This run uses the ASAP7 PDK with modified .lib files. The gates' delay, capacitance and power values were changed, so the results differ from those of the original ASAP7. The other PDK files (.lef, .gds, wire RC) are unchanged.

**config.mk**
```make
export PLATFORM = asap7
export DESIGN_NAME = register_file_bank_scheduler
export DESIGN_NICKNAME = d
export VERILOG_FILES = /design/src/rtl/register_file_bank_scheduler_pkg.sv /design/src/rtl/register_file_bank_scheduler_rr_picker.sv /design/src/rtl/register_file_bank_scheduler.sv
export SDC_FILE = /design/constraint.sdc
export NUM_CORES = 1
export LEC_CHECK = 0
export ABC_AREA = 1
export BC_NLDM_LIB_FILES = /design/modified/asap7sc7p5t_AO_RVT_FF_nldm_211120.lib /design/modified/asap7sc7p5t_INVBUF_RVT_FF_nldm_220122.lib /design/modified/asap7sc7p5t_OA_RVT_FF_nldm_211120.lib /design/modified/asap7sc7p5t_SIMPLE_RVT_FF_nldm_211120.lib /design/modified/asap7sc7p5t_SEQ_RVT_FF_nldm_220123.lib
export BUFFER_PORTS_ARGS = -buffer_cell BUFx2_ASAP7_75t_R
export CAP_MARGIN = 20
export CORE_MARGIN = 1.5
export CORE_UTILIZATION = 40
export CORNER = BC
export DETAILED_ROUTE_END_ITERATION = 10
export PLACE_DENSITY_LB_ADDON = 0.05
export SYNTH_ARGS = -nofsm -noshare
export SYNTH_HDL_FRONTEND = slang
export SYNTH_SLANG_ARGS = --single-unit
export TNS_END_PERCENT = 50
```
**constraint.sdc**
```tcl
# times in ps, capacitances in fF
create_clock -name clk_i -period 566 [get_ports clk_i]
set_input_delay 56.6 -clock clk_i [delete_from_list [all_inputs] [get_ports clk_i]]
set_output_delay 56.6 -clock clk_i [all_outputs]
set_load 2 [all_outputs]
```
**src/rtl/register_file_bank_scheduler_pkg.sv**
```systemverilog
// Shared compute-unit definitions for the register file bank scheduler.
// Typedefs describe the default configuration (4 readers, 32 x 32-bit
// registers, 4-bit tags); the scheduler itself is parameterized and sizes
// its ports from its own parameters.
package register_file_bank_scheduler_pkg;

  localparam int NumReadersDef   = 4;
  localparam int NumRegistersDef = 32;
  localparam int DataWidthDef    = 32;
  localparam int TagWidthDef     = 4;
  localparam int MaxWrStreakDef  = 3;

  // Bank read data arrives exactly this many cycles after a read accept.
  localparam int RfReadLatency   = 1;

  // Width of an index over n items; never zero so n=1 still gets a wire.
  function automatic int idx_width(input int n);
    return (n > 1) ? $clog2(n) : 1;
  endfunction

  typedef logic [$clog2(NumRegistersDef)-1:0] rf_addr_t;
  typedef logic [DataWidthDef-1:0]            rf_data_t;
  typedef logic [TagWidthDef-1:0]             rf_tag_t;
  typedef logic [idx_width(NumReadersDef)-1:0] reader_idx_t;

endpackage

```
**src/rtl/register_file_bank_scheduler_rr_picker.sv**
```systemverilog
// rf_rr_picker: combinational round-robin priority pick.
// Ports:
//   valid_i     N   request vector
//   ptr_i       IW  highest-priority index this cycle (< N)
//   grant_o     IW  first valid index at or after ptr_i, wrapping (0 if none)
//   any_valid_o 1   some request is valid
module rf_rr_picker #(
  parameter int N  = 4,
  parameter int IW = 2
) (
  input  logic [N-1:0]  valid_i,
  input  logic [IW-1:0] ptr_i,
  output logic [IW-1:0] grant_o,
  output logic          any_valid_o
);

  assign any_valid_o = |valid_i;

  // Walk offsets from farthest to nearest so the nearest valid index to
  // ptr_i is the last (winning) assignment.
  always_comb begin
    int k;
    logic [IW-1:0] idx;
    grant_o = '0;
    for (int i = N - 1; i >= 0; i--) begin
      k = int'(ptr_i) + i;
      if (k >= N) k = k - N;
      idx = IW'(k);
      if (valid_i[idx]) grant_o = idx;
    end
  end

endmodule

```
**src/rtl/register_file_bank_scheduler.sv**
```systemverilog
// register_file_bank_scheduler: shares one single-port register file bank
// between NumReaders read requesters and one writeback port.
// Ports:
//   clk_i, rst_ni               clock, async active-low reset
//   rd_valid_i/ready_o/addr_i/tag_i  per-requester read handshake
//   wr_valid_i/ready_o/addr_i/data_i writeback handshake
//   bank_wr_*                   write port toward the bank (writes win there)
//   bank_rd_*                   read request toward the bank
//   bank_rsp_valid_i/data_i     bank read data, one cycle after accept
//   rsp_valid_o/tag_o/data_o    one-hot response to the requester, no backpressure
// Readers are picked round-robin; a streak guard forces one write-free slot
// after MaxWrStreak consecutive write-blocked read cycles.
module register_file_bank_scheduler
  import register_file_bank_scheduler_pkg::*;
#(
  parameter int NumReaders   = NumReadersDef,
  parameter int NumRegisters = NumRegistersDef,
  parameter int DataWidth    = DataWidthDef,
  parameter int TagWidth     = TagWidthDef,
  parameter int MaxWrStreak  = MaxWrStreakDef,
  localparam int AW = $clog2(NumRegisters),
  localparam int TW = TagWidth
) (
  input  logic                           clk_i,
  input  logic                           rst_ni,
  input  logic [NumReaders-1:0]          rd_valid_i,
  output logic [NumReaders-1:0]          rd_ready_o,
  input  logic [NumReaders-1:0][AW-1:0]  rd_addr_i,
  input  logic [NumReaders-1:0][TW-1:0]  rd_tag_i,
  input  logic                           wr_valid_i,
  output logic                           wr_ready_o,
  input  logic [AW-1:0]                  wr_addr_i,
  input  logic [DataWidth-1:0]           wr_data_i,
  output logic                           bank_wr_valid_o,
  output logic [AW-1:0]                  bank_wr_addr_o,
  output logic [DataWidth-1:0]           bank_wr_data_o,
  input  logic                           bank_wr_ready_i,
  output logic                           bank_rd_valid_o,
  output logic [AW-1:0]                  bank_rd_addr_o,
  input  logic                           bank_rd_ready_i,
  input  logic                           bank_rsp_valid_i,
  input  logic [DataWidth-1:0]           bank_rsp_data_i,
  output logic [NumReaders-1:0]          rsp_valid_o,
  output logic [TW-1:0]                  rsp_tag_o,
  output logic [DataWidth-1:0]           rsp_data_o
);

  localparam int IW = idx_width(NumReaders);
  localparam int SW = (MaxWrStreak > 0) ? $clog2(MaxWrStreak + 1) : 1;

  logic [IW-1:0] rr_ptr;
  logic [IW-1:0] grant;
  logic          any_valid;
  logic          rd_accept;
  logic          force_rd;
  logic [SW-1:0] streak;
  logic          inflight_valid;
  logic [IW-1:0] inflight_idx;
  logic [TW-1:0] inflight_tag;

  rf_rr_picker #(.N(NumReaders), .IW(IW)) u_picker (
    .valid_i     (rd_valid_i),
    .ptr_i       (rr_ptr),
    .grant_o     (grant),
    .any_valid_o (any_valid)
  );

  // ---------------- write path / starvation guard ----------------
  assign force_rd = (MaxWrStreak != 0) && (streak == SW'(MaxWrStreak)) && any_valid;

  assign bank_wr_valid_o = wr_valid_i & ~force_rd;
  assign wr_ready_o      = bank_wr_ready_i & ~force_rd;
  assign bank_wr_addr_o  = wr_addr_i;
  assign bank_wr_data_o  = wr_data_i;

  // ---------------- read path ----------------
  assign bank_rd_valid_o = any_valid;
  assign bank_rd_addr_o  = rd_addr_i[grant];
  assign rd_accept       = any_valid & bank_rd_ready_i;

  always_comb begin
    rd_ready_o        = '0;
    rd_ready_o[grant] = rd_accept;
  end

  generate
    if (NumReaders == 1) begin : g_single
      assign rr_ptr = '0;
    end else begin : g_rr
      always_ff @(posedge clk_i or negedge rst_ni) begin
        if (!rst_ni)        rr_ptr <= '0;
        else if (rd_accept) rr_ptr <= (grant == IW'(NumReaders - 1)) ? '0 : grant + IW'(1);
      end
    end
  endgenerate

  // Counts consecutive cycles where a read waits behind a write.
  always_ff @(posedge clk_i or negedge rst_ni) begin
    if (!rst_ni)                         streak <= '0;
    else if (rd_accept || !any_valid)    streak <= '0;
    else if (streak != SW'(MaxWrStreak)) streak <= streak + SW'(1);
  end

  // ---------------- in-flight tracking ----------------
  always_ff @(posedge clk_i or negedge rst_ni) begin
    if (!rst_ni) begin
      inflight_valid <= 1'b0;
      inflight_idx   <= '0;
      inflight_tag   <= '0;
    end else begin
      inflight_valid <= rd_accept;
      if (rd_accept) begin
        inflight_idx <= grant;
        inflight_tag <= rd_tag_i[grant];
      end
    end
  end

  // Gating with inflight_valid keeps a stale bank response (e.g. across a
  // reset) from reaching a requester.
  always_comb begin
    rsp_valid_o               = '0;
    rsp_valid_o[inflight_idx] = inflight_valid & bank_rsp_valid_i;
  end
  assign rsp_tag_o  = inflight_tag;
  assign rsp_data_o = bank_rsp_data_i;

  // ---------------- protocol checks ----------------
  a_rsp_matches_inflight: assert property (@(posedge clk_i) disable iff (!rst_ni)
    bank_rsp_valid_i == inflight_valid);
  a_rsp_onehot: assert property (@(posedge clk_i) disable iff (!rst_ni)
    $onehot0(rsp_valid_o));
  a_wr_not_forced: assert property (@(posedge clk_i) disable iff (!rst_ni)
    wr_ready_o |-> !force_rd);

endmodule

```
**asap7_excerpts/config.mk**
```make
# Some lines of asap7/config.mk
# A value set with ?= is a default, which the design's own settings replace.
export DONT_USE_CELLS          = *x1p*_ASAP7* *xp*_ASAP7*
export DONT_USE_CELLS          += SDF* ICG*
export PLACE_DENSITY ?= 0.60
export MIN_ROUTING_LAYER       ?= M2
export MIN_CLK_ROUTING_LAYER   ?= M4
export MAX_ROUTING_LAYER       ?= M7
```
**asap7_excerpts/tech.lef**
```lef
# Some lines of asap7/lef/asap7_tech_1x_201209.lef
LAYER M2
  TYPE ROUTING ;
  DIRECTION HORIZONTAL ;
  WIDTH 0.018 ;
  PITCH 0.045 0.036 ;
END M2
LAYER M3
  TYPE ROUTING ;
  DIRECTION VERTICAL ;
  PITCH 0.036 ;
  WIDTH 0.018 ;
END M3
LAYER M4
  TYPE ROUTING ;
  DIRECTION HORIZONTAL ;
  PITCH 0.048 ;
  WIDTH 0.024 ;
END M4
LAYER M5
  TYPE ROUTING ;
  DIRECTION VERTICAL ;
  PITCH 0.048 ;
  WIDTH 0.024 ;
END M5
LAYER M6
  TYPE ROUTING ;
  DIRECTION HORIZONTAL ;
  PITCH 0.064 ;
  WIDTH 0.032 ;
END M6
LAYER M7
  TYPE ROUTING ;
  DIRECTION VERTICAL ;
  PITCH 0.064 ;
  WIDTH 0.032 ;
  TYPE ROUTING ;
  DIRECTION VERTICAL ;
END M7
# Some lines of asap7/lef/asap7sc7p5t_28_R_1x_220121a.lef
SITE asap7sc7p5t
  CLASS CORE ;
  SIZE 0.054 BY 0.270 ;
END asap7sc7p5t
```
**asap7_excerpts/setRC.tcl**
```tcl
# Some lines of asap7/setRC.tcl
# kohm/um and fF/um, for estimates until the routed wires are extracted.
set_layer_rc -layer M2 -resistance 4.62311E-02 -capacitance 1.84542E-01
set_layer_rc -layer M3 -resistance 3.63251E-02 -capacitance 1.53955E-01
set_layer_rc -layer M4 -resistance 2.03083E-02 -capacitance 1.89434E-01
set_layer_rc -layer M5 -resistance 1.93005E-02 -capacitance 1.71593E-01
set_layer_rc -layer M6 -resistance 1.18619E-02 -capacitance 1.76146E-01
set_layer_rc -layer M7 -resistance 1.25311E-02 -capacitance 1.47030E-01
set_wire_rc -signal -resistance 3.23151E-02 -capacitance 1.73323E-01
set_wire_rc -clock -resistance 5.13971E-02 -capacitance 1.44549E-01
```
**asap7_excerpts/modified/cells.lib**
```liberty
/* modified .lib: these are not the original PDK's values */
/* An excerpt, not the whole library; the values are the modified ones that the flow read. Cells:
   for some kinds of gate, the type with the most total area after synthesis of the first run. It
   also covers part of the worst setup path after layout of the first run. Some of that path's arcs
   have their delay table, with only the index points near the path's slews and loads. Of an arc's
   conditions, only those that set its delay on the path are kept. The other tables are samples, cut
   to their first index points. All files have the units and conditions of the first. Everything
   else is left out. */
/* /design/modified/asap7sc7p5t_AO_RVT_FF_nldm_211120.lib (modified) */
library (asap7sc7p5t_AO_RVT_FF_nldm_211120) {
  delay_model : table_lookup;
  capacitive_load_unit (1,ff);
  leakage_power_unit : "1pW";
  time_unit : "1ps";
  voltage_unit : "1V";
  input_threshold_pct_fall : 50;
  input_threshold_pct_rise : 50;
  nom_voltage : 0.77;
  output_threshold_pct_fall : 50;
  output_threshold_pct_rise : 50;
  slew_lower_threshold_pct_fall : 10;
  slew_lower_threshold_pct_rise : 10;
  slew_upper_threshold_pct_fall : 90;
  slew_upper_threshold_pct_rise : 90;
  lu_table_template (delay_template_7x7_x1) {
    variable_1 : input_net_transition;
    variable_2 : total_output_net_capacitance;
  }
  power_lut_template (power_template_7x7_x1) {
    variable_1 : input_transition_time;
    variable_2 : total_output_net_capacitance;
  }
  cell (AO22x1_ASAP7_75t_R) {
    area : 0.13122;
    pin (Y) {
      direction : output;
      function : "(A1 * A2) + (B1 * B2)";
      timing () {
        related_pin : "B1";
        timing_sense : positive_unate;
        timing_type : combinational;
        when : "(!A1 * A2 * B2)";
        cell_fall (delay_template_7x7_x1) {
          index_1 ("5, 10");
          index_2 ("0.72, 1.44");
          values ( \
            "16.2915, 18.4471", \
            "17.566, 19.7172" \
          );
        }
      }
    }
    pin (A1) {
      direction : input;
      capacitance : 0.464936;
    }
    pin (A2) {
      direction : input;
      capacitance : 0.505224;
    }
    pin (B1) {
      direction : input;
      capacitance : 0.492224;
    }
    pin (B2) {
      direction : input;
      capacitance : 0.522064;
    }
  }
  cell (AOI21x1_ASAP7_75t_R) {
    area : 0.11664;
    leakage_power () {
      value : 41.2042;
    }
    pin (Y) {
      direction : output;
      function : "(!A1 * !B) + (!A2 * !B)";
      internal_power () {
        related_pin : "B";
        when : "(!A1 * !A2)";
        rise_power (power_template_7x7_x1) {
          index_1 ("5, 10");
          index_2 ("0.36, 0.72");
          values ( \
            "0.305312, 0.309807", \
            "0.300174, 0.302668" \
          );
        }
      }
    }
    pin (A1) {
      direction : input;
      capacitance : 1.38856;
    }
    pin (A2) {
      direction : input;
      capacitance : 1.22054;
    }
    pin (B) {
      direction : input;
      capacitance : 1.39061;
    }
  }
}
/* /design/modified/asap7sc7p5t_INVBUF_RVT_FF_nldm_220122.lib (modified) */
library (asap7sc7p5t_INVBUF_RVT_FF_nldm_211120) {
  lu_table_template (delay_template_7x7_x1) {
    variable_1 : input_net_transition;
    variable_2 : total_output_net_capacitance;
  }
  power_lut_template (power_template_7x7_x1) {
    variable_1 : input_transition_time;
    variable_2 : total_output_net_capacitance;
  }
  cell (BUFx2_ASAP7_75t_R) {
    area : 0.0729;
    leakage_power () {
      value : 54.7965;
    }
    pin (Y) {
      direction : output;
      function : "A";
      timing () {
        related_pin : "A";
        timing_sense : positive_unate;
        timing_type : combinational;
        cell_fall (delay_template_7x7_x1) {
          index_1 ("5, 10, 20");
          index_2 ("1.44, 2.88");
          values ( \
            "13.3951, 15.6055", \
            "15.033, 17.2451", \
            "18.1586, 20.3794" \
          );
        }
      }
      internal_power () {
        related_pin : "A";
        rise_power (power_template_7x7_x1) {
          index_1 ("5, 10");
          index_2 ("1.44, 2.88, 5.76");
          values ( \
            "0.281634, 0.294486, 0.308127", \
            "0.273204, 0.284395, 0.297381" \
          );
        }
      }
    }
    pin (A) {
      direction : input;
      capacitance : 0.634746;
    }
  }
  cell (INVx1_ASAP7_75t_R) {
    area : 0.04374;
    leakage_power () {
      value : 20.8744;
    }
    pin (Y) {
      direction : output;
      function : "!A";
    }
    pin (A) {
      direction : input;
      capacitance : 0.854645;
    }
  }
  cell (INVx3_ASAP7_75t_R) {
    area : 0.0729;
    pin (Y) {
      direction : output;
      function : "!A";
      timing () {
        related_pin : "A";
        timing_sense : negative_unate;
        timing_type : combinational;
        cell_fall (delay_template_7x7_x1) {
          index_1 ("10, 20, 40");
          index_2 ("11.52, 23.04");
          values ( \
            "10.0762, 16.8146", \
            "12.5342, 19.2391", \
            "16.2869, 24.1356" \
          );
        }
      }
    }
    pin (A) {
      direction : input;
      capacitance : 2.44931;
    }
  }
}
/* /design/modified/asap7sc7p5t_OA_RVT_FF_nldm_211120.lib (modified) */
library (asap7sc7p5t_OA_RVT_FF_nldm_211120) {
  lu_table_template (delay_template_7x7_x1) {
    variable_1 : input_net_transition;
    variable_2 : total_output_net_capacitance;
  }
  cell (OA21x2_ASAP7_75t_R) {
    area : 0.10206;
    leakage_power () {
      value : 56.8286;
    }
    pin (Y) {
      direction : output;
      function : "(A1 * B) + (A2 * B)";
      timing () {
        related_pin : "A1";
        timing_sense : positive_unate;
        timing_type : combinational;
        cell_rise (delay_template_7x7_x1) {
          index_1 ("5, 10, 20");
          index_2 ("1.44, 2.88, 5.76");
          values ( \
            "21.1453, 24.5666, 30.427", \
            "23.1212, 26.5433, 32.3991", \
            "26.9093, 30.2962, 36.1401" \
          );
        }
      }
    }
    pin (A1) {
      direction : input;
      capacitance : 0.822415;
    }
    pin (A2) {
      direction : input;
      capacitance : 0.862492;
    }
    pin (B) {
      direction : input;
      capacitance : 0.846307;
    }
  }
}
/* /design/modified/asap7sc7p5t_SIMPLE_RVT_FF_nldm_211120.lib (modified) */
library (asap7sc7p5t_SIMPLE_RVT_FF_nldm_250407) {
  lu_table_template (delay_template_7x7) {
    variable_1 : input_net_transition;
    variable_2 : total_output_net_capacitance;
  }
  cell (AND2x2_ASAP7_75t_R) {
    area : 0.08748;
    cell_leakage_power : 81.3367;
    leakage_power () {
      value : 81.3367;
    }
    pin (Y) {
      direction : output;
      function : "(A * B)";
      timing () {
        related_pin : "A";
        timing_sense : positive_unate;
        timing_type : combinational;
        cell_rise (delay_template_7x7) {
          index_1 ("5, 10");
          index_2 ("1.44, 2.88, 5.76");
          values ( \
            "12.021, 14.0794, 17.6301", \
            "12.8234, 14.8798, 18.4258" \
          );
        }
      }
    }
    pin (A) {
      direction : input;
      capacitance : 0.797393;
    }
    pin (B) {
      direction : input;
      capacitance : 0.813586;
    }
  }
  cell (NAND2x1_ASAP7_75t_R) {
    area : 0.08748;
    cell_leakage_power : 54.0369;
    leakage_power () {
      value : 54.0369;
    }
    pin (Y) {
      direction : output;
      function : "(!A) + (!B)";
      timing () {
        related_pin : "B";
        timing_sense : negative_unate;
        timing_type : combinational;
        cell_fall (delay_template_7x7) {
          index_1 ("10, 20");
          index_2 ("0.72, 1.44");
          values ( \
            "6.64962, 8.61013", \
            "8.05332, 10.6558" \
          );
        }
      }
    }
    pin (A) {
      direction : input;
      capacitance : 1.02503;
    }
    pin (B) {
      direction : input;
      capacitance : 1.02652;
    }
  }
  cell (OR2x2_ASAP7_75t_R) {
    area : 0.08748;
    cell_leakage_power : 52.3315;
    leakage_power () {
      value : 52.3315;
    }
    pin (Y) {
      direction : output;
      function : "(A) + (B)";
      timing () {
        related_pin : "B";
        timing_sense : positive_unate;
        timing_type : combinational;
        cell_fall (delay_template_7x7) {
          index_1 ("20, 40");
          index_2 ("1.44, 2.88");
          values ( \
            "19.7077, 22.0237", \
            "24.088, 26.4885" \
          );
        }
      }
    }
    pin (A) {
      direction : input;
      capacitance : 0.643013;
    }
    pin (B) {
      direction : input;
      capacitance : 0.640687;
    }
  }
  cell (TIEHIx1_ASAP7_75t_R) {
    area : 0.04374;
    cell_leakage_power : 0.415126;
    leakage_power () {
      value : 0.415126;
    }
    pin (H) {
      direction : output;
      function : "1";
    }
  }
  cell (XNOR2x1_ASAP7_75t_R) {
    area : 0.17496;
    cell_leakage_power : 135.669;
    leakage_power () {
      value : 135.669;
    }
    pin (Y) {
      direction : output;
      function : "(A * B) + (!A * !B)";
      timing () {
        related_pin : "A";
        timing_sense : non_unate;
        timing_type : combinational;
        cell_rise (delay_template_7x7) {
          index_1 ("20, 40, 80, 160");
          index_2 ("2.88, 5.76");
          values ( \
            "17.7518, 25.0901", \
            "22.9681, 31.4749", \
            "30.0955, 41.1607", \
            "40.2334, 54.4453" \
          );
        }
      }
    }
    pin (A) {
      direction : input;
      capacitance : 1.69803;
    }
    pin (B) {
      direction : input;
      capacitance : 1.71623;
    }
  }
}
/* /design/modified/asap7sc7p5t_SEQ_RVT_FF_nldm_220123.lib (modified) */
library (asap7sc7p5t_SEQ_RVT_FF_nldm_220123) {
  lu_table_template (delay_template_7x7) {
    variable_1 : input_net_transition;
    variable_2 : total_output_net_capacitance;
  }
  power_lut_template (passive_power_template_7x1) {
    variable_1 : input_transition_time;
  }
  cell (DFFASRHQNx1_ASAP7_75t_R) {
    area : 0.37908;
    leakage_power () {
      value : 183.044;
    }
    pin (QN) {
      direction : output;
      function : "IQN";
      timing () {
        related_pin : "CLK";
        timing_sense : non_unate;
        timing_type : rising_edge;
        cell_rise (delay_template_7x7) {
          index_1 ("10, 20");
          index_2 ("11.52, 23.04");
          values ( \
            "64.3882, 91.1125", \
            "66.7411, 93.4658" \
          );
        }
      }
    }
    pin (CLK) {
      direction : input;
      capacitance : 0.649066;
      internal_power () {
        when : "(!D * !RESETN * !SETN * !QN)";
        rise_power (passive_power_template_7x1) {
          index_1 ("5, 10");
          values ( \
            "0.38802, 0.382406" \
          );
        }
      }
    }
    pin (D) {
      direction : input;
      capacitance : 0.804223;
    }
    pin (RESETN) {
      direction : input;
      capacitance : 1.03575;
    }
    pin (SETN) {
      direction : input;
      capacitance : 1.50215;
    }
    ff (IQN,IQNN) {
      clear : "!SETN";
      clocked_on : "CLK";
      next_state : "!D";
      preset : "!RESETN";
    }
  }
}
```
The following results are with the modified .lib, not the original.
* The excerpt's cells in the synthesized netlist of the first run *
cells by type
  library cell                   count  total area (um^2)
  BUFx2                          70     5.103
  DFFASRHQNx1                    11     4.170
  AOI21x1                        28     3.266
  NAND2x1                        25     2.187
  INVx1                          41     1.793
  AND2x2                         14     1.225
  AO22x1                         5      0.656
  OR2x2                          5      0.437
  OA21x2                         4      0.408
  XNOR2x1                        1      0.175
  INVx3                          1      0.073
  TIEHIx1                        1      0.044
  types not in the excerpt (12)  39     4.418
  all cells                      245    23.955

* Slew, load and delay along the final worst setup path of the first run *
Loads are pin plus wire capacitance. Wire resistance can move a delay away from a plain table lookup.

launch
  path kind = register -> output
  launch clock arrival = 30.9 ps

arc by arc
  library cell  arc        edges         wire delay to the input (ps)  input slew (ps)  fanout  output load (fF)  arc delay (ps)  output arrival (ps)
  DFFASRHQNx1   CLK -> QN  rise -> rise  0.0                           17.5             8       12.59             67.3            98.2
  XNOR2x1       A -> Y     rise -> rise  2.8                           75.8             4       5.43              38.6            139.6
  INVx2         A -> Y     rise -> fall  0.5                           50.7             2       3.04              10.3            150.4
  NAND2x1       A -> Y     fall -> rise  0.2                           13.6             1       1.07              12.3            162.8
  NAND2x1       B -> Y     rise -> fall  0.1                           14.2             1       1.18              8.6             171.5
  NAND2x1       B -> Y     fall -> rise  0.1                           11.4             1       1.28              10.5            182.1
  AOI21x1       A2 -> Y    rise -> fall  0.1                           13.6             2       3.51              12.1            194.3
  AOI21x1       A2 -> Y    fall -> rise  0.3                           18.9             3       5.33              20.6            215.1
  INVx3         A -> Y     rise -> fall  0.3                           33.8             16      18.28             18.3            233.7
  OR2x2         B -> Y     fall -> fall  2.5                           31.0             1       0.65              20.8            257.0
  AO22x1        B1 -> Y    fall -> fall  0.1                           6.3              1       0.72              16.6            273.6
  BUFx2         A -> Y     fall -> fall  0.1                           7.4              1       2.32              15.4            289.1

end of the path
  arrival time = 289.4 ps
  required time = 509.4 ps
  slack = 220.0 ps

The following results are with the modified .lib, not the original.
==> results.toml, run 1 <==
[cts]
cts_resized = 0
clkTransAtPathRegs_ps = 18
htree_levels = 1
clkSinkCount = 11
clkLatencyLatePin_ps = 31
postCtsSetupBuffers = 0
clock_path_buffers = 2
postCtsHoldBufs = 0
cts_buffers = 3
cts_tree = "built"
root_buffer = "BUFx2"

[synthesis]
async_reset_ff_share_pct = 100
synthFlopType = "DFFASRHQNx1"
yosysSeqAreaShare_pct = 17.4
syn_area_sq_um = 24.0
synth_area_per_cell_sq_um = 0.0978
synth_cell_type_count = 24
syn_inst = 245
ys_ff_latch = 11
yosysWarnings = 1

[cells_and_area]
nets = 367
n_antenna_cell = 0
drive_gt1_share_pct = 45.0
final_common_cell = "BUFx2"
layout_common_cells = "68 x BUFx2, 41 x INVx1, 28 x AOI21x1"
fin_area_sq_um = 25.5
syn_to_final_growth_pct = 6.63
post-route-util_pct = 43.8

[worst_setup_path]
cpPeakStageDelay_ps = 67
r2r_end = "rsp_tag_o[0]"
r2r_start = "rr_ptr[0]"
reg2reg_depth = 11
cp-start-kind = "flip-flop"
critical_path.cell_chain = "XNOR2x1 > INVx2 > NAND2x1 > NAND2x1 > NAND2x1 > AOI21x1 > AOI21x1 > INVx3 > OR2x2 > AO22x1 > BUFx2"
criticalPathCategory = "reg2out"
ff2ff_setup_slack_ps = 295
crit_top_cell = "NAND2x1"
crit_buf_inv = 3
worstPathMaxFanout = 16
cpLargestDelayFamily = "flip-flops"
slowest_stage = "DFFASRHQNx1"
crit_arrival_ps = 289
worst_ep_required_time_ps = 509
critPathCaptureType = "output port"

[pwr]
ir_drop_mv = 5.19
p_leak_nw = 10.4
p_seq_share_pct = 14.3
power_mw = 0.491
switchingPower_mw = 0.256
p_sw_share_pct = 52.1
p_int_mw = 0.235
power_density_nw_per_um2 = 19200
combPwrFrac_pct = 80.5
p_clk_share_pct = 5.2

[sta]
max_freq_mhz = 2890
period_needed_ps = 346
relSlewSlack_pct = 76.3
fin_tns_setup_ps = 0
drv_slew = 0
fin_hold_ws_ps = 30.1
tightest_slew_ps = 75.8
rsz0062_at_grt = "false"
finalSetupViolCount = 0
final.setup_skew_ps = 1.81
period_share_pct = 61.1
hold_violations = 0

[floorplan]
core_area_sq_um = 58.4
dieWidth_microns = 10.7
dieArea_sq_um = 115
start_util_pct = 41.0
pin_count = 204
die_y_microns = 10.7
rows = 28

[placed_design]
gp_congestion = 0.509
placed_area_sq_um = 25.2
io_buffers = 65
dp_hpwl_microns = 424

[grt]
gr-total-overflow = 0
grt_pass1_wl_microns = 763
grt_max_degree = 17
grt_pass1_vias = 1687
track_usage_pct = 5.15

[run_status]
status = "finished, final reports clean"

[routing]
wirelength_microns = 483
first_pass_iters = 2
vias_per_cell = 5.59
ant_nets = 0
via_count = 1717
remaining_drc_errors = 0
wire_per_inst_microns = 1.57
drt_iter0_markers = 14

[min_path]
hp-class = "in2async"

[job]
cap_violations = 0
## power by group through the flow
stage | clock network (mW) | registers (mW) | logic, mW
after CTS | 0.0260 | 0.0702 | 0.401
final | 0.0257 | 0.0700 | 0.395
after global placement | 0 | 0.0711 | 0.388
after floorplan | 0 | 0.0614 | 0.367
after global routing | 0.0272 | 0.0711 | 0.417
after detailed placement | 0 | 0.0710 | 0.401
## worst register-to-register path, stage delays in order, from the launching register on
cell	delay [ps]
DFFASRHQNx1	67
XNOR2x1	41
INVx2	11
NAND2x2	14
AND2x2	14
AOI21x1	7
INVx1	12
AOI21x1	18
BUFx10	27
AND2x2	20
NAND2x1	12
AND3x2	17
## state kept, by name (all words and copies together) (netlist names)
| signal | cells |
|---|---|
| inflight_idx | 2 |
| inflight_valid | 1 |
| rr_ptr | 2 |
| rsp_tag_o | 4 |
| streak | 2 |
## per-stage QoR
| step | std cells | setup WS, ps |
|---|---|---|
| 6_report | 307 | 220 |
| 5_1_grt | 307 | 210 |
| 4_1_cts | 307 | 221 |
| 3_5_place_dp | 303 | 257 |
| 3_3_place_gp | 302 | 208 |
| 2_1_floorplan | 255 | 307 |
## cell families after synthesis
kind of cell	after synthesis	share of synthesized area [%]
AO/OA/AOI/OAI	44	20.6
XOR/XNOR	1	0.730
buffers and inverters	119	32.6
flip-flops	11	17.4
other	1	0.183
AND/OR/NAND/NOR	69	28.4
## worst max path at each step
| stage | from | to | slack, ps | cells after the start |
|---|---|---|---|---|
| finish | rr_ptr[0] | bank_rd_addr_o[4] | 220 | 11 |
| global route | rr_ptr[0] | bank_rd_addr_o[3] | 210 | 11 |
| CTS | rr_ptr[0] | bank_rd_addr_o[4] | 221 | 10 |
| detailed placement | rr_ptr[0] | bank_rd_addr_o[4] | 257 | 10 |
| global placement | rr_ptr[0] | bank_rd_addr_o[3] | 208 | 10 |
| floorplan | rr_ptr[0] | bank_rd_addr_o[0] | 307 | 11 |
## metal layers
layer	GRT usage (%)	up-vias	wire [microns]
M3	8.70	126	188
M5	4.13	26	67
M6	0.734	0	4
M2	9.83	771	160
M1	-	677	-
M4	2.64	117	62
M7	0	-	0
## synth_stat cells, drive strengths merged, types with 4 or more instances
library cell,n,area share [%]
AND2,17,6.9
AND3,11,4.3
AO21,7,2.6
AO22,5,2.7
AOI21,28,14
BUF,74,24
DFFASRHQN,11,17
INV,45,8.6
NAND2,34,15
OA21,4,1.7
OR2,5,1.8
## cell type report
class	instances	area, sq um
well taps	56	1.63
inverters	45	2.07
flip-flops and latches	11	4.17
multi-input cells	114	11.9
tie cells	11	0.481
clock buffers	4	0.321
repair buffers	66	4.94
fillers	373	32.8
(Power assumes the default switching activity.)
==> inputs of run 2 (changes only) <==
--- a/config.mk
+++ b/config.mk
@@ -10,7 +10,7 @@
 export BUFFER_PORTS_ARGS = -buffer_cell BUFx2_ASAP7_75t_R
 export CAP_MARGIN = 20
 export CORE_MARGIN = 1.5
-export CORE_UTILIZATION = 40
+export CORE_UTILIZATION = 37
 export CORNER = BC
 export DETAILED_ROUTE_END_ITERATION = 10
 export PLACE_DENSITY_LB_ADDON = 0.05
==> constraint.sdc (replaced) <==
# times in ps, capacitances in fF
create_clock -name clk_i -period 350 [get_ports clk_i]
set_input_delay 35 -clock clk_i [delete_from_list [all_inputs] [get_ports clk_i]]
set_output_delay 35 -clock clk_i [all_outputs]
set_load 2 [all_outputs]
The following results are with the modified .lib, not the original.
==> run 2 against run 1 <==
Effect of this change:
- core utilization shrank 3.0 points
- count of clock-buffer cells in the layout is the same
- sequential power grew 61%
- register-to-register slack lost 220 ps
- highest routed layer unchanged
- hold slack lost 21 ps
- total power grew 59%
- non-clock buffer count is the same
- wire length shrank 0.41%
- critical endpoint is now rd_ready_o[0]
- setup slack lost 190 ps
- final area shrank 0.23%
==> results.toml, run 2 (synthesis results as in run 1) <==
[run_status]
status = "finished, final reports clean"

[sta]
period_share_pct = 92.2
max_freq_mhz = 3100
tightest_slew_ps = 72.3
relSlewSlack_pct = 77.4
rsz0062_at_grt = "false"
drv_slew = 0
hold_violations = 0
finalSetupViolCount = 0
fin_tns_setup_ps = 0
fin_hold_ws_ps = 8.67
final.setup_skew_ps = 2.83
layout_setup_ws_ps = 27.2
period_needed_ps = 323

[cells_and_area]
instances_no_fill = 309
drive_gt1_share_pct = 45.0
largest_reg_flops = 4
n_antenna_cell = 0
layout_common_cells = "68 x BUFx2, 41 x INVx1, 28 x AOI21x1"
final_common_cell = "BUFx2"
syn_to_final_growth_pct = 6.39
nets = 367

[routing]
wl_m2_microns = 176
via_count = 1688
wl_m4_microns = 64
first_pass_iters = 2
remaining_drc_errors = 0
ant_nets = 0
wl_m3_microns = 176
wire_per_inst_microns = 1.56
vias_per_cell = 5.46
wirelength_microns = 481
drt_iter0_markers = 24

[cts]
clkTransAtPathRegs_ps = 19
clock_path_buffers = 2
clkSinkCount = 11
postCtsSetupBuffers = 0
root_buffer = "BUFx2"
clkLatencyLatePin_ps = 31
htree_levels = 1
cts_tree = "built"
cts_resized = 0
postCtsHoldBufs = 0
cts_buffers = 3

[worst_setup_path]
criticalPathCategory = "reg2out"
crit_arrival_ps = 288
critPathCaptureType = "output port"
worstPathMaxFanout = 11
worst_ep_required_time_ps = 315
cp-start-kind = "flip-flop"

[pwr]
p_seq_share_pct = 14.4
p_sw_share_pct = 53.1
p_clk_share_pct = 5.3
ir_drop_mv = 5.65
power_density_nw_per_um2 = 30600
switchingPower_mw = 0.415
p_int_mw = 0.366
power_mw = 0.781
combPwrFrac_pct = 80.2
p_leak_nw = 10.3

[grt]
track_usage_pct = 4.72
grt_max_degree = 17
grt_pass1_vias = 1654
gr-total-overflow = 0
grt_pass1_wl_microns = 758

[placed_design]
post-place-ws_ps = 64.5
io_buffers = 65
dp_hpwl_microns = 420
dp_cells = 305
gp_congestion = 0.518

[floorplan]
dieArea_sq_um = 122
rows = 29
start_util_pct = 38.3
pin_count = 204
dieWidth_microns = 11.0
die_y_microns = 11.0
core_area_sq_um = 62.6

[min_path]
hp-class = "in2async"

[job]
cap_violations = 0
-- run 2: cell count changes in the layout (fill, tap and decap cells not counted) --
cell / previous run / this run
BUFx10: 1 / 0
BUFx3: 0 / 1
-- run 2: path summary, 6_finish.rpt --
path	slack, ps	cells past startpoint	end	start
setup / recovery	27	10	rd_ready_o[0]	rr_ptr[0]
hold / removal	9	1	rsp_tag_o[1]	rst_ni
setup reg to reg	72	11	rsp_tag_o[0]	rr_ptr[0]
hold reg to reg	51	1	streak[0]	streak[0]
max in group asynchronous	332	1	inflight_idx[1]	rst_ni
min in group clk_i	16	2	inflight_valid	bank_rd_ready_i
-- run 2: critical path, cell delays in order (launching register included) --
cell and delay [ps]:
DFFASRHQNx1 67, XNOR2x1 38, INVx2 10, NAND2x2 13, AND2x2 14, AOI21x1 7, INVx1 12, AOI21x1 14
BUFx3 29, AND2x2 25, BUFx2 18
-- run 2: power groups by stage --
stage	Clock, mW	Combinational [mW]	Sequential (mW)
final	0.0418	0.627	0.113
after global routing	0.0439	0.661	0.115
after CTS	0.0422	0.636	0.113
after detailed placement	0	0.634	0.115
after global placement	0	0.638	0.115
after floorplan	0	0.594	0.0993
-- run 2: through the flow --
step	cell area, sq um	util (%)
6_report	25.5	40.7
5_1_grt	25.5	40.7
4_1_cts	25.5	40.7
3_5_place_dp	25.2	40.2
3_3_place_gp	25.2	40.2
2_1_floorplan	24.4	-
-- run 2: cell type report --
cell class,instances,area (sq um)
Clock buffer,4,0.321
Fill cell,377,37.1
Inverter,45,2.07
Multi-Input combinational cell,114,11.9
Sequential cell,11,4.17
Tap cell,58,1.69
Tie cell,11,0.481
Timing Repair Buffer,66,4.83
-- run 2: metal layers --
metal  share of wire [%]  vias up  global-route usage [%]
M1                     -      676                       -
M2                    37      745                    9.20
M3                    37      106                    7.82
M4                    13      145                    2.81
M5                    12       16                    3.51
M6                  0.62        0                   0.413
M7                     0        -                       0
==> inputs of run 3 (changes only) <==
--- a/config.mk
+++ b/config.mk
@@ -9,10 +9,10 @@
 export BC_NLDM_LIB_FILES = /design/modified/asap7sc7p5t_AO_RVT_FF_nldm_211120.lib /design/modified/asap7sc7p5t_INVBUF_RVT_FF_nldm_220122.lib /design/modified/asap7sc7p5t_OA_RVT_FF_nldm_211120.lib /design/modified/asap7sc7p5t_SIMPLE_RVT_FF_nldm_211120.lib /design/modified/asap7sc7p5t_SEQ_RVT_FF_nldm_220123.lib
 export BUFFER_PORTS_ARGS = -buffer_cell BUFx2_ASAP7_75t_R
 export CAP_MARGIN = 20
-export CORE_MARGIN = 1.5
 export CORE_UTILIZATION = 37
 export CORNER = BC
 export DETAILED_ROUTE_END_ITERATION = 10
+export HOLD_SLACK_MARGIN = 10.0
 export PLACE_DENSITY_LB_ADDON = 0.05
 export SYNTH_ARGS = -nofsm -noshare
 export SYNTH_HDL_FRONTEND = slang
The following results are with the modified .lib, not the original.
==> run 3 against run 2 <==
Effect of this change:
- core utilization hardly changed
- largest power group unchanged
- critical endpoint is now bank_rd_addr_o[2]
- combinational power hardly changed
- setup slack hardly changed
- first-iteration DRC count is 13% higher
- flip-flop and latch count stayed put
- non-clock buffer count is 1 higher
==> results.toml, run 3 (synthesis results as in run 1) <==
[sta]
period_needed_ps = 323
relSlewSlack_pct = 77.1
finalSetupViolCount = 0
tightest_slew_ps = 73.3
hold_violations = 0
fin_tns_setup_ps = 0
max_freq_mhz = 3100
rsz0062_at_grt = "false"
layout_setup_ws_ps = 27.2
period_share_pct = 92.2
drv_slew = 0
final.setup_skew_ps = 2.79

[routing]
remaining_drc_errors = 0
vias_per_cell = 5.51
wl_m2_microns = 163
first_pass_iters = 2
via_count = 1709
ant_nets = 0
wl_m3_microns = 168
wl_m4_microns = 67
wirelength_microns = 459
wire_per_inst_microns = 1.48
drt_iter0_markers = 27

[cells_and_area]
post-route-util_pct = 40.8
syn_to_final_growth_pct = 6.51
drive_gt1_share_pct = 45.2
n_antenna_cell = 0
fillers = 389
largest_reg_flops = 4
layout_common_cells = "69 x BUFx2, 41 x INVx1, 28 x AOI21x1"
final_common_cell = "BUFx2"
nets = 368

[worst_setup_path]
worstPathMaxFanout = 11
crit_arrival_ps = 288
critPathCaptureType = "output port"
cp-start-kind = "flip-flop"
criticalPathCategory = "reg2out"
worst_ep_required_time_ps = 315

[floorplan]
rows = 29
core_area_sq_um = 62.6
dieWidth_microns = 10.0
start_util_pct = 38.3
pin_count = 204
die_y_microns = 10.0
dieArea_sq_um = 101

[min_path]
hp-class = "in2reg"

[cts]
cts_tree = "built"
htree_levels = 1
cts_buffers = 3
postCtsHoldBufs = 1
clkTransAtPathRegs_ps = 20
clkLatencyLatePin_ps = 32
clkSinkCount = 11
cts_resized = 0
root_buffer = "BUFx2"
postCtsSetupBuffers = 0
clock_path_buffers = 2

[grt]
gr-total-overflow = 0
grt_pass1_vias = 1640
track_usage_pct = 5.60
grt_max_degree = 17
grt_pass1_wl_microns = 721

[placed_design]
post-place-ws_ps = 66.6
dp_hpwl_microns = 403
io_buffers = 65
gp_congestion = 0.527

[pwr]
ir_drop_mv = 5.36
power_density_nw_per_um2 = 30300
p_leak_nw = 10.3
power_mw = 0.774

[run_status]
status = "finished, final reports clean"

[job]
cap_violations = 0
[run 3: cell count changes in the layout (fill, tap and decap cells not counted), sizes merged]
cell,delta
INV,+1
[run 3: final timing paths]
path                                       from                end  slack, ps  depth (start not counted)
worst max-delay path                  rr_ptr[0]  bank_rd_addr_o[2]         27                         11
worst min-delay path            bank_rd_ready_i     inflight_valid         17                          2
worst max register to register        rr_ptr[0]       rsp_tag_o[2]         73                         11
worst min register to register        streak[0]          streak[0]         51                          1
max in group asynchronous                rst_ni       rsp_tag_o[2]        319                          2
min in group asynchronous                rst_ni          streak[1]         19                          2
[run 3: layout make-up]
| cell class | count | area, sq um | share of cell area (%) |
|---|---|---|---|
| multi-input combinational | 114 | 11.9 | 46.7 |
| timing repair buffer | 67 | 4.90 | 19.2 |
| sequential | 11 | 4.17 | 16.3 |
| inverter | 45 | 2.07 | 8.11 |
| tap | 58 | 1.69 | 6.63 |
| tie | 11 | 0.481 | 1.89 |
| clock buffer | 3 | 0.219 | 0.857 |
| clock inverter | 1 | 0.0583 | 0.229 |
[run 3: per-layer routing]
metal / up-vias / share of wire (%) / global-route usage [%]
M2: 762 / 36 / 11.0
M5: 18 / 12 / 4.09
M3: 101 / 37 / 8.83
M1: 679 / - / -
M4: 149 / 15 / 3.80
M6: 0 / 0.44 / 0.654
M7: - / 0 / 0
[run 3: metrics by stage]
step	std cells	area (sq um)	hold slack [ps]
after floorplan	255	24.4	20.3
after global routing	310	25.5	16.4
after global placement	305	25.2	42.2
after detailed placement	305	25.2	42.3
after CTS	310	25.5	15.6
final	310	25.5	17.0
[run 3: worst max-delay path, stage by stage (launching register included)]
cell and delay, ps:
DFFASRHQNx1 68, XNOR2x1 38, INVx2 10, NAND2x2 13
AND2x2 14, AOI21x1 7, INVx1 12, AOI21x1 14
BUFx3 30, AOI21x1 11, AO22x1 17, BUFx2 15
[run 3: report_power, final]
group	leakage (nW)	internal, mW	total [mW]	switching (mW)
logic	8.97	0.258	0.625	0.367
registers	1.25	0.0853	0.113	0.0277
clock network	0.103	0.0157	0.0357	0.0200
